==> src/rtl/lvds_tx_pkg.sv <==
// Shared types and constants for the LVDS transmit frame scheduler.
// Optional CRC support is selected with LVDS_TX_CRC_EN.
package lvds_tx_pkg;

  typedef enum logic [2:0] {
    ST_IDLE    = 3'd0,
    ST_TRAIN   = 3'd1,
    ST_SYNC    = 3'd2,
    ST_LEN     = 3'd3,
    ST_PAYLOAD = 3'd4,
    ST_CRC     = 3'd5,
    ST_GAP     = 3'd6
  } state_e;

  localparam logic [1:0] IDLE_SYM          = 2'b00;
  localparam logic [1:0] TRAIN_SYM         = 2'b10;
  localparam logic [7:0] CRC8_POLY         = 8'h07;
  localparam logic [7:0] DEFAULT_SYNC_BYTE = 8'hA5;

  // One whole byte through CRC-8 (MSB first, no reflection, no final XOR).
  function automatic logic [7:0] crc8_update(input logic [7:0] crc, input logic [7:0] data);
    logic [7:0] c;
    c = crc ^ data;
    for (int i = 0; i < 8; i++) begin
      c = c[7] ? ({c[6:0], 1'b0} ^ CRC8_POLY) : {c[6:0], 1'b0};
    end
    return c;
  endfunction

endpackage

==> src/rtl/lvds_crc8.sv <==
// Byte-wide CRC-8 accumulator; used only when LVDS_TX_CRC_EN is defined.
// clear has priority over load.
module lvds_crc8
  import lvds_tx_pkg::*;
(
  input  logic       clk,
  input  logic       reset,
  input  logic       clear,
  input  logic       load,
  input  logic [7:0] data,
  output logic [7:0] crc
);

  always_ff @(posedge clk) begin
    if (reset || clear) begin
      crc <= 8'h00;
    end else if (load) begin
      crc <= crc8_update(crc, data);
    end
  end

endmodule

==> src/rtl/lvds_tx_frame_ctrl.sv <==
// Frame scheduler for the 2-bit LVDS lane: preamble, sync, length, payload,
// optional CRC (LVDS_TX_CRC_EN), then idle gap; one symbol per tx_slowclk cycle.
module lvds_tx_frame_ctrl
  import lvds_tx_pkg::*;
#(
  parameter int unsigned PREAMBLE_LEN = 16,
  parameter int unsigned GAP_LEN      = 4,
  parameter logic [7:0]  SYNC_BYTE    = DEFAULT_SYNC_BYTE
) (
  input  logic       tx_slowclk,
  input  logic       reset,
  input  logic       tx_enable,
  input  logic       start,
  input  logic [7:0] frame_len,
  input  logic [7:0] byte_data,
  input  logic       byte_valid,
  output logic       byte_ready,
  output logic       busy,
  output logic       done,
  output logic       underrun,
  output logic [1:0] lvds_tx_inst1_DATA
);

  localparam logic [7:0] PRE_LOAD = 8'(PREAMBLE_LEN - 1);
  localparam logic [7:0] GAP_LOAD = 8'(GAP_LEN - 1);

  state_e     state_reg, state_next;
  logic [7:0] cnt_reg, cnt_next;
  logic [7:0] bytes_left_reg, bytes_left_next;
  logic [7:0] len_reg, len_next;
  logic [7:0] shift_reg, shift_next;
  logic       aborted_reg, aborted_next;
  logic [1:0] data_reg;
  logic [1:0] sym;
  logic       more_bytes;
  logic       ready_raw, underrun_raw, done_raw;

`ifdef LVDS_TX_CRC_EN
  logic [7:0] crc_value;
  logic       crc_clear, crc_load;
  logic [7:0] crc_data;

  assign crc_clear = (state_reg == ST_IDLE);
  assign crc_load  = ((state_reg == ST_SYNC) && (cnt_reg == 8'd0)) || (ready_raw && byte_valid);
  assign crc_data  = (state_reg == ST_SYNC) ? len_reg : byte_data;

  lvds_crc8 u_crc8 (
    .clk   (tx_slowclk),
    .reset (reset),
    .clear (crc_clear),
    .load  (crc_load),
    .data  (crc_data),
    .crc   (crc_value)
  );
`endif

  always_comb begin
    state_next      = state_reg;
    cnt_next        = cnt_reg;
    bytes_left_next = bytes_left_reg;
    len_next        = len_reg;
    shift_next      = shift_reg;
    aborted_next    = aborted_reg;
    ready_raw       = 1'b0;
    underrun_raw    = 1'b0;
    done_raw        = 1'b0;
    more_bytes      = 1'b0;

    case (state_reg)
      ST_IDLE: begin
        if (start && tx_enable) begin
          state_next   = ST_TRAIN;
          cnt_next     = PRE_LOAD;
          len_next     = frame_len;
          aborted_next = 1'b0;
        end
      end
      ST_TRAIN: begin
        if (cnt_reg == 8'd0) begin
          state_next = ST_SYNC;
          cnt_next   = 8'd3;
          shift_next = SYNC_BYTE;
        end else begin
          cnt_next = cnt_reg - 8'd1;
        end
      end
      ST_SYNC: begin
        if (cnt_reg == 8'd0) begin
          state_next = ST_LEN;
          cnt_next   = 8'd3;
          shift_next = len_reg;
        end else begin
          cnt_next   = cnt_reg - 8'd1;
          shift_next = {shift_reg[5:0], 2'b00};
        end
      end
      ST_LEN, ST_PAYLOAD: begin
        if (cnt_reg != 8'd0) begin
          cnt_next   = cnt_reg - 8'd1;
          shift_next = {shift_reg[5:0], 2'b00};
        end else begin
          // Last symbol of a byte: fetch the next one or close out the data phase.
          more_bytes = (state_reg == ST_LEN) ? (len_reg != 8'd0) : (bytes_left_reg != 8'd0);
          if (more_bytes) begin
            ready_raw = 1'b1;
            if (byte_valid) begin
              state_next      = ST_PAYLOAD;
              cnt_next        = 8'd3;
              shift_next      = byte_data;
              bytes_left_next = (state_reg == ST_LEN) ? (len_reg - 8'd1) : (bytes_left_reg - 8'd1);
            end else begin
              underrun_raw = 1'b1;
              aborted_next = 1'b1;
              state_next   = ST_GAP;
              cnt_next     = GAP_LOAD;
            end
          end else begin
`ifdef LVDS_TX_CRC_EN
            state_next = ST_CRC;
            cnt_next   = 8'd3;
            shift_next = crc_value;
`else
            state_next = ST_GAP;
            cnt_next   = GAP_LOAD;
`endif
          end
        end
      end
      ST_CRC: begin
        if (cnt_reg == 8'd0) begin
          state_next = ST_GAP;
          cnt_next   = GAP_LOAD;
        end else begin
          cnt_next   = cnt_reg - 8'd1;
          shift_next = {shift_reg[5:0], 2'b00};
        end
      end
      ST_GAP: begin
        if (cnt_reg == 8'd0) begin
          state_next = ST_IDLE;
          done_raw   = ~aborted_reg;
        end else begin
          cnt_next = cnt_reg - 8'd1;
        end
      end
      default: state_next = ST_IDLE;
    endcase
  end

  always_comb begin
    case (state_reg)
      ST_TRAIN:                           sym = TRAIN_SYM;
      ST_SYNC, ST_LEN, ST_PAYLOAD, ST_CRC: sym = shift_reg[7:6];
      default:                            sym = IDLE_SYM;
    endcase
  end

  always_ff @(posedge tx_slowclk) begin
    if (reset) begin
      state_reg      <= ST_IDLE;
      cnt_reg        <= 8'd0;
      bytes_left_reg <= 8'd0;
      len_reg        <= 8'd0;
      shift_reg      <= 8'd0;
      aborted_reg    <= 1'b0;
      data_reg       <= IDLE_SYM;
    end else begin
      state_reg      <= state_next;
      cnt_reg        <= cnt_next;
      bytes_left_reg <= bytes_left_next;
      len_reg        <= len_next;
      shift_reg      <= shift_next;
      aborted_reg    <= aborted_next;
      data_reg       <= sym;
    end
  end

  // Pulses are masked while reset is high so an interrupted frame reports nothing.
  assign byte_ready         = ready_raw & ~reset;
  assign underrun           = underrun_raw & ~reset;
  assign done               = done_raw & ~reset;
  assign busy               = (state_reg != ST_IDLE);
  assign lvds_tx_inst1_DATA = data_reg;

endmodule

==> config.mk <==
export PLATFORM = ihp-sg13g2
export DESIGN_NAME = lvds_tx_frame_ctrl
export DESIGN_NICKNAME = d
export VERILOG_FILES = /design/src/rtl/lvds_tx_pkg.sv /design/src/rtl/lvds_crc8.sv /design/src/rtl/lvds_tx_frame_ctrl.sv
export SDC_FILE = /design/constraint.sdc
export NUM_CORES = 1
export LEC_CHECK = 0
export BUFFER_PORTS_ARGS = -buffer_cell sg13g2_buf_2
export CAP_MARGIN = 20
export CORE_MARGIN = 30
export CORE_UTILIZATION = 55
export DETAILED_ROUTE_END_ITERATION = 10
export PLACE_DENSITY = 0.76
export SLEW_MARGIN = 5
export SYNTH_ARGS = -nofsm -noshare
export SYNTH_HDL_FRONTEND = slang
export SYNTH_HIERARCHICAL = 1
export SYNTH_SLANG_ARGS = --single-unit
export TNS_END_PERCENT = 30
==> constraint.sdc <==
create_clock -name tx_slowclk -period 2.62 [get_ports tx_slowclk]
set_clock_uncertainty 0.2 [all_clocks]
set_input_delay 0.262 -clock tx_slowclk [delete_from_list [all_inputs] [get_ports tx_slowclk]]
set_output_delay 0.262 -clock tx_slowclk [all_outputs]
set_load 0.1 [all_outputs]
==> flow_summary.toml, run 1 <==
[pwr]
total_power_w = 0.001387
powerDensity_nw_per_um2 = 262.3
p_leak_nw = 185.8
vdd_ir_drop_max_mv = 2.943

[clocking]
cts_buffers = 9
cts_sinks = 38
htree_levels = 3
cts_buffer_depth = 2
clock_latency_ps = 230
cts_tree = "built"
cts-root-buf = "buf_4"
clkTransAtPathRegs_ps = 40
ctsResizeCount = 0

[logic_synthesis]
ys_warn_count = 3
yosysTopAreaCellShare = 0.4121
synthTopCellsByArea = "dfrbpq_1, o21ai_1, a21oi_1"
yosys.area_share.simple = 0.2651
yosysUniqueCellTypes = 31
synth_compound_area_frac = 0.2232
syn_area_um2 = 4518
synth_xor_area_frac = 0.009639
synthTopCellsByCount = "dfrbpq_1, o21ai_1, a21oi_1"
muxShareOfSynthArea = 0.03213
synth_largest_area_cell = "dfrbpq_1"
avgSynthCellArea_um2 = 14.12
synthFlopType = "dfrbpq_1"
synth-seq-cells = 38
ys_seq_area_frac = 0.4121
synth_cells = 320
synth_comb_area_leader = "simple AND/OR/NAND/NOR gates"

[route]
routed_wirelength_mm = 9.284
viasPerCell = 6.191
ant_nets = 0
drt_iter0_drc = 210
wl_metal2_mm = 4.447
first_pass_iters = 5
vias = 2501
metal3WireLength_mm = 4.326
wire_per_inst_um = 22.98
drcViolationCount = 0
wl_metal4_um = 510

[outcome]
status = "finished clean"

[timing]
rsz0062_at_grt = "no"
fin_crit_sh = 0.8529
hold_viol = 0
finalSetupTns_ps = 0
setup_viol = 0
max_slew_margin = 0.8682
worst_pin_slew_ps = 330.6
drv_fanout = 0
max_freq_mhz = 447.5
min_period_ps = 2235
hold-worst-slack_ps = 25.27
drv_slew = 0

[layout]
antennaDiodeCount = 0
areaGrowthSynthToFinish_pct = 17.07
fin_area_um2 = 5289
fin_nets = 425
layout-drive-gt1-share = 0.1015
fin_util = 0.6741
nFillCells = 393

[flow_run]
max_cap_viol_count = 0

[global_routing]
grt_pass1_vias = 2499
grt_antenna_before_repair = 0
grtUsageTotal = 0.05781
grt_max_degree = 9
grt_pass1_wl_mm = 14.85
gr-total-overflow = 0

[floorplan]
rows = 23
well_tap_count = 0
die-area_um2 = 22690
pin_count = 27
start_util = 0.5759
fp.dieH_um = 150.6
core_area_um2 = 7845
die_w_um = 150.6

[place]
place_congestion = 0.4949
io_buffers = 26
dp_hpwl_mm = 7.290
dpl_cell_area_um2 = 5033

[critical_path]
cp_data_arrival_time_ps = 1770
ff2ff_setup_slack_ps = 570
cp_max_fo = 8
crit_start = "state_reg[1]"
r2r_end = "shift_reg[2]"
critPathCaptureType = "output port"
worstReg2RegStart = "state_reg[2]"
worst_setup_path_start_kind = "flip-flop"
worstPathRequired_ps = 2160
r2r_cells = 8
crit_type = "reg2out"

[hold_path]
hold_path_startpoint = "reset"
hold_class = "in2reg"
min_path_cells = 2
hold_end = "shift_reg[4]"
[kinds of logic (layout without fill, tap and decap cells)]
family,after synthesis,count (layout)
AO/OA/AOI/OAI,101,101
XOR/XNOR,3,3
buffers and inverters,37,84
flip-flops,38,38
multiplexers,8,8
other,1,38
AND/OR/NAND/NOR,132,132
[metrics by stage]
step / setup slack (ps) / std cells
2_1_floorplan: 283.5 / 357
3_3_place_gp: 703.7 / 386
3_5_place_dp: 616.8 / 386
4_1_cts: 393.9 / 401
5_1_grt: 219.7 / 404
6_report: 385.5 / 404
[power breakdown]
part / switching [W] / internal [W] / total [W]
combinational: 0.000156 / 0.000107 / 0.000262
sequential: 0.0000281 / 0.000838 / 0.000866
clock: 0.000131 / 0.000128 / 0.000259
[what timing repair did]
| action | CTS | global route |
|---|---|---|
| hold endpoints to repair | 4 | 3 |
| setup buffers | 0 | 0 |
| hold buffers | 4 | 3 |
[area by class of cell]
class | count | area, um^2 | share of cell area
Clock buffer | 9 | 130.6 | 0.02470
Clock inverter | 2 | 10.89 | 0.002058
Inverter | 19 | 105.2 | 0.01990
Multi-Input combinational cell | 244 | 2402 | 0.4542
Sequential cell | 38 | 1862 | 0.3520
Tie cell | 38 | 275.8 | 0.05214
Timing Repair Buffer | 54 | 502.6 | 0.09503
[worst max-delay path by stage]
stage	end	slack (ps)	cells after the start
3_5_place_dp	shift_reg[2]	620	8
6_report	underrun	390	7
2_1_floorplan	done	280	3
4_1_cts	underrun	390	7
3_3_place_gp	shift_reg[2]	700	8
5_1_grt	underrun	220	7
[cells in the final DEF, fill, tap and decap left out, types with 2 or more instances in the layout]
| cell type | instances |
|---|---|
| nor2b_1 | 6 |
| nor3_1 | 9 |
| nor2_1 | 25 |
| dfrbpq_1 | 38 |
| nand3b_1 | 6 |
| nand2_1 | 30 |
| tiehi | 38 |
| a21o_1 | 5 |
| nand3_1 | 10 |
| nand4_1 | 5 |
| buf_2 | 26 |
| a21oi_1 | 37 |
| dlygate4sd3_1 | 7 |
| nor2_2 | 3 |
| mux2_1 | 8 |
| or2_1 | 2 |
| o21ai_1 | 38 |
| a22oi_1 | 11 |
| or4_1 | 4 |
| a221oi_1 | 10 |
| buf_4 | 9 |
| inv_1 | 20 |
| and2_1 | 8 |
| or3_1 | 2 |
| nand2b_1 | 12 |
| nor4_1 | 4 |
| buf_1 | 21 |
| and3_1 | 4 |
| xnor2_1 | 2 |
[worst max-delay path: stages (launching register included)]
cell	delay, ps
dfrbpq_1	240
buf_1	180
nand2b_1	140
nor2_1	290
o21ai_1	250
nor3_2	120
and2_1	110
buf_2	210
[routing by layer]
metal | vias up | share of wire | GRT usage
Metal1 | 1299 | - | -
Metal2 | 1123 | 0.48 | 0.1349
Metal3 | 79 | 0.47 | 0.09796
Metal4 | 0 | 0.055 | 0.002673
Metal5 | - | 0 | 0
(Power assumes the default switching activity.)
==> run 2: changes to the inputs <==
--- a/config.mk
+++ b/config.mk
@@ -10,7 +10,7 @@
 export CORE_MARGIN = 30
 export CORE_UTILIZATION = 55
 export DETAILED_ROUTE_END_ITERATION = 10
-export PLACE_DENSITY = 0.76
+export PLACE_DENSITY_LB_ADDON = 0.15
 export SLEW_MARGIN = 5
 export SYNTH_ARGS = -nofsm -noshare
 export SYNTH_HDL_FRONTEND = slang
==> run 2 against run 1 <==
Against the previous run:
- non-clock buffer count shrank 1
- power is 0.18% lower
- critical path depth stayed put
- core utilization fell by 0.21 points
- wire length down 0.89%
- count of clock-buffer cells in the layout unchanged
- sequential cell count stayed put
- highest routed layer unchanged
==> flow_summary.toml, run 2 (synthesized netlist as in run 1, its figures left out) <==
[pwr]
power_frac_comb = 0.188
powerDensity_nw_per_um2 = 262.6
clkPwrFrac = 0.188
p_sw_w = 0.0003141
vdd_ir_drop_max_mv = 2.700
internal-power_w = 0.001070
seqPwrFrac = 0.624
p_leak_nw = 173.1
switching_share = 0.2268

[critical_path]
critPathSlowestCell = "dfrbpq_1"
worstPathRequired_ps = 2160
ff2ff_setup_slack_ps = 560
path_cells = "inv_1 -> buf_1 -> nor2_1 -> o21ai_1 -> nor3_2 -> and2_1 -> buf_2"
critPathBufInv = 3
endpoint = "underrun"
crit_start = "state_reg[0]"
path_delay_family = "buffers and inverters"
r2r_end = "shift_reg[3]"
worst_setup_path_start_kind = "flip-flop"
cp_data_arrival_time_ps = 1750
crit_type = "reg2out"
worstReg2RegStart = "state_reg[1]"
max_stage_delay_ps = 270
r2r_cells = 8
crit_cells = 7
critPathCaptureType = "output port"
cp_max_fo = 8

[clocking]
clock_latency_ps = 220
cts_sinks = 38
cts-root-buf = "buf_4"
cts_tree = "built"
cts_buffers = 9
post-cts-setup-buffers = 0
clkTransAtPathRegs_ps = 40
cts_buffer_depth = 2
htree_levels = 3

[timing]
min_period_ps = 2213
fin_crit_sh = 0.8448
drv_slew = 0
setup_viol = 0
hold-worst-slack_ps = 9.026
finalSetupTns_ps = 0
hold_viol = 0
drv_fanout = 0
rsz0062_at_grt = "no"
max_freq_mhz = 451.8
max_slew_margin = 0.8628
worst_pin_slew_ps = 343.9

[layout]
areaGrowthSynthToFinish_pct = 16.71
fin_area_um2 = 5273
layout-drive-gt1-share = 0.1017
fin_nets = 424
antennaDiodeCount = 0
layout_common_cells = "o21ai_1, dfrbpq_1, tiehi"
nFillCells = 440

[place]
io_buffers = 26
dp_hpwl_mm = 7.200
place_congestion = 0.5164
dpl_cell_area_um2 = 5033

[route]
vias = 2471
wl_metal4_um = 392
drcViolationCount = 0
viasPerCell = 6.132
wl_metal2_mm = 4.568
wire_per_inst_um = 22.83
drt_iter0_drc = 177
routed_wirelength_mm = 9.201
metal3WireLength_mm = 4.240
ant_nets = 0
first_pass_iters = 4

[global_routing]
grt_pass1_wl_mm = 14.68
grtUsagemetal4 = 0
gr-usage-metal3 = 0.09511
gr-total-overflow = 0
grt_max_degree = 9
grt_antenna_before_repair = 0
grt_busiest_layer = "Metal2"
grt_pass1_vias = 2514
grt_util_metal2 = 0.1394
grtUsageTotal = 0.05741

[outcome]
status = "finished clean"

[floorplan]
die_w_um = 150.6
pin_count = 27
core_area_um2 = 7845
die-area_um2 = 22690
rows = 23
fp.dieH_um = 150.6
start_util = 0.5759
well_tap_count = 0

[flow_run]
max_cap_viol_count = 0

[hold_path]
hold_path_startpoint = "frame_len[5]"
min_path_cells = 3
hold_class = "in2reg"
-- run 2: how the worst min path moves through the flow --
stage	endpoint
2_1_floorplan	lvds_tx_inst1_DATA[0]
3_3_place_gp	cnt_reg[7]
3_5_place_dp	aborted_reg
4_1_cts	len_reg[5]
5_1_grt	len_reg[7]
6_report	len_reg[5]
-- run 2: through the flow --
stage,util,instances,setup WS [ps],power [W]
2_1_floorplan,-,357,283.5,0.001059
3_3_place_gp,0.6415,386,691.0,0.001124
6_report,0.6721,403,406.6,0.001385
4_1_cts,0.6721,403,439.9,0.001390
3_5_place_dp,0.6415,386,604.5,0.001125
5_1_grt,0.6721,403,288.0,0.001442
-- run 2: repair_timing --
item                      4_1_cts  5_1_grt
resized for setup               0        0
hold buffers                    6        0
hold endpoints to repair        6        0
-- run 2: per-layer routing --
layer | up-vias | part of all wire
Metal5 | - | 0
Metal4 | 0 | 0.043
Metal3 | 70 | 0.46
Metal2 | 1105 | 0.50
Metal1 | 1296 | -
-- run 2: final cells by class --
type                            instances  area [um^2]  share of cell area
Clock buffer                            9        130.6             0.02478
Clock inverter                          2        10.89            0.002065
Inverter                               19        105.2             0.01996
Multi-Input combinational cell        244         2402              0.4556
Sequential cell                        38         1862              0.3531
Tie cell                               38        275.8             0.05231
Timing Repair Buffer                   53        486.3             0.09222
-- run 2: worst register-to-register path, stage by stage (launching register included) --
cell	delay (ps)
dfrbpq_1	230
buf_1	170
nand3b_1	290
or4_1	330
nand4_1	80
nand3_1	260
buf_1	200
and3_1	100
nor3_1	70
-- run 2: power groups by stage --
stage / sequential, W / combinational, W / clock [W]
floorplan: 0.000867 / 0.000192 / 0
global placement: 0.000874 / 0.000250 / 0
detailed placement: 0.000874 / 0.000251 / 0
CTS: 0.000864 / 0.000257 / 0.000269
global route: 0.000867 / 0.000287 / 0.000289
finish: 0.000865 / 0.000260 / 0.000260
==> run 3: changes to the inputs <==
--- a/config.mk
+++ b/config.mk
@@ -5,6 +5,7 @@
 export SDC_FILE = /design/constraint.sdc
 export NUM_CORES = 1
 export LEC_CHECK = 0
+export ABC_AREA = 1
 export BUFFER_PORTS_ARGS = -buffer_cell sg13g2_buf_2
 export CAP_MARGIN = 20
 export CORE_MARGIN = 30
==> constraint.sdc (replaced) <==
create_clock -name tx_slowclk -period 2.3 [get_ports tx_slowclk]
set_clock_uncertainty 0.2 [all_clocks]
set_input_delay 0.23 -clock tx_slowclk [delete_from_list [all_inputs] [get_ports tx_slowclk]]
set_output_delay 0.23 -clock tx_slowclk [all_outputs]
set_load 0.1 [all_outputs]
==> run 3 against run 2 <==
Against the previous run:
- critical path type unchanged
- core utilization shrank 1.5 points
- non-clock buffer count fell by 10
- combinational power grew to 3.6 times the previous value
- critical path depth is 2 higher
- worst setup slack worse by 230 ps
==> flow_summary.toml, run 3 <==
[route]
drcViolationCount = 0
viasPerCell = 5.303
drt_iter0_drc = 130
first_pass_iters = 4
ant_nets = 0
routed_wirelength_mm = 8.126
vias = 2206
wire_per_inst_um = 19.53

[floorplan]
pin_count = 27
rows = 23
well_tap_count = 0
fp.dieH_um = 148.5
core_area_um2 = 7637
die-area_um2 = 22060
start_util = 0.5645
die_w_um = 148.5

[place]
place_congestion = 0.5064
pre_cts_slack_ps = 300.1
dpl.cell_count = 400
io_buffers = 26
dp_hpwl_mm = 6.592

[layout]
nFillCells = 428
layout_common_cells = "nand2_1, nor2_1, dfrbpq_1, tiehi, inv_1"
fin_nets = 437
layout_commonest_cell = "nand2_1"
final_cells = 416
antennaDiodeCount = 0
areaGrowthSynthToFinish_pct = 16.46
layout-drive-gt1-share = 0.1226

[clocking]
clock_latency_ps = 230
htree_levels = 3
cts_sinks = 38
cts-root-buf = "buf_4"
cts_tree = "built"
clkTransAtPathRegs_ps = 40
cts_buffer_depth = 2
cts_buffers = 9

[pwr]
p_leak_nw = 178.7
total_power_w = 0.002451
vdd_ir_drop_max_mv = 6.827
powerDensity_nw_per_um2 = 488.1

[critical_path]
critPathSlowestCell = "dfrbpq_1"
worst_setup_path_start_kind = "flip-flop"
cp_max_fo = 7
cp_data_arrival_time_ps = 1690
r2r_cells = 11
worstReg2RegStart = "cnt_reg[0]"
path_delay_family = "simple AND/OR/NAND/NOR gates"
ff2ff_setup_slack_ps = 360
r2r_end = "bytes_left_reg[0]"
critPathCaptureType = "output port"
path_cells = "nor2_2 -> nand4_1 -> nor2_1 -> nand2_2 -> nor2_2 -> nand2_2 -> nor3_2 -> and2_1 -> buf_2"
critPathBufInv = 1
max_stage_delay_ps = 210
crit_type = "reg2out"
worstPathRequired_ps = 1870

[global_routing]
grtUsageTotal = 0.05073
gr-total-overflow = 0
grt_pass1_wl_mm = 12.74
grt_antenna_before_repair = 0
grt_pass1_vias = 2188
grt_max_degree = 9

[timing]
worst_pin_slew_ps = 276.9
hold_viol = 0
max_slew_margin = 0.8896
fin_crit_sh = 0.9225
setup_viol = 0
drv_slew = 0
final_critical_path_setup_slack_ps = 178.4
drv_fanout = 0
min_period_ps = 2122
max_freq_mhz = 471.3

[logic_synthesis]
synthTopCellsByArea = "dfrbpq_1, nand2_1, nor2_1"
yosysTopAreaCellShare = 0.4318
synth.most_common_cell = "nand2_1"
synth-seq-cells = 38
syn_area_um2 = 4311
yosysUniqueCellTypes = 28
synth_largest_area_cell = "dfrbpq_1"
ys_seq_area_frac = 0.4318
ys_warn_count = 3
synth_cells = 332
synthTopCellsByCount = "nand2_1, nor2_1, dfrbpq_1"
avgSynthCellArea_um2 = 12.98
synthFlopType = "dfrbpq_1"

[hold_path]
min_path_cells = 3
hold_path_startpoint = "frame_len[5]"
hold_class = "in2reg"
hold_end = "len_reg[5]"

[outcome]
status = "finished clean"

[flow_run]
max_cap_viol_count = 0
## run 3: cell types whose count changed after synthesis, sizes merged, moves of 6 or more
| cell | previous run | this run |
|---|---|---|
| nand3b | 6 | 0 |
| a21oi | 37 | 31 |
| and2 | 8 | 1 |
| o21ai | 38 | 31 |
| buf | 18 | 7 |
| a22oi | 11 | 0 |
| mux2 | 8 | 0 |
| inv | 19 | 36 |
| nand2 | 30 | 71 |
| nor2 | 28 | 57 |
| nand3 | 10 | 16 |
| a221oi | 10 | 0 |
## run 3: layout make-up
| type | instances | area, um^2 | share of cell area |
|---|---|---|---|
| Tie cell | 38 | 275.8 | 0.05493 |
| Inverter | 36 | 203.2 | 0.04048 |
| Timing Repair Buffer | 43 | 377.4 | 0.07517 |
| Multi-Input combinational cell | 250 | 2161 | 0.4304 |
| Clock buffer | 9 | 130.6 | 0.02602 |
| Sequential cell | 38 | 1862 | 0.3708 |
| Clock inverter | 2 | 10.89 | 0.002168 |
## run 3: per-layer routing
metal,vias to the layer above,global-route usage,wire length [um]
Metal5,-,0,6
Metal4,2,0,158
Metal3,38,0.08194,3717
Metal2,941,0.1257,4244
Metal1,1225,-,-
## run 3: worst max-delay path by stage
stage | start | end | depth (start not counted)
6_report | cnt_reg[0] | underrun | 9
5_1_grt | cnt_reg[0] | underrun | 9
4_1_cts | cnt_reg[0] | underrun | 9
3_5_place_dp | cnt_reg[0] | underrun | 9
3_3_place_gp | cnt_reg[0] | underrun | 9
2_1_floorplan | cnt_reg[0] | underrun | 8
## run 3: per-stage QoR
stage          instance area [um^2]  TNS [ps]    util  hold WS, ps
6_report                       5020         0  0.6574        16.41
5_1_grt                        5020    -27.00  0.6574        9.202
4_1_cts                        4995         0  0.6541        8.707
3_5_place_dp                   4821         0  0.6313        84.98
3_3_place_gp                   4821         0  0.6313        78.24
2_1_floorplan                  4598    -82.07       -        59.30
## run 3: cells by family after synthesis
family | after synthesis | share of synthesized area
AO/OA/AOI/OAI | 63 | 0.1347
XOR/XNOR | 8 | 0.02694
AND/OR/NAND/NOR | 179 | 0.3346
buffers and inverters | 43 | 0.07029
flip-flops | 38 | 0.4318
other | 1 | 0.001684
## run 3: what timing repair did
item / in CTS / in global routing
gates resized for setup: 0 / 1
endpoints found under the setup margin: 0 / 3
setup buffers: 0 / 3
hold endpoints to repair: 3 / 0
hold buffers: 2 / 0
## run 3: tightest hold or removal path: cells and delay by family
kind | cells | cell delay, ps
AOI/OAI and AO/OA | 2 | 120
buffers and inverters | 1 | 60
## run 3: where the power goes
part / switching (W) / total, W / internal [W]
combinational: 0.000624 / 0.000944 / 0.000320
sequential: 0.0000851 / 0.00121 / 0.00112
clock: 0.000155 / 0.000301 / 0.000146
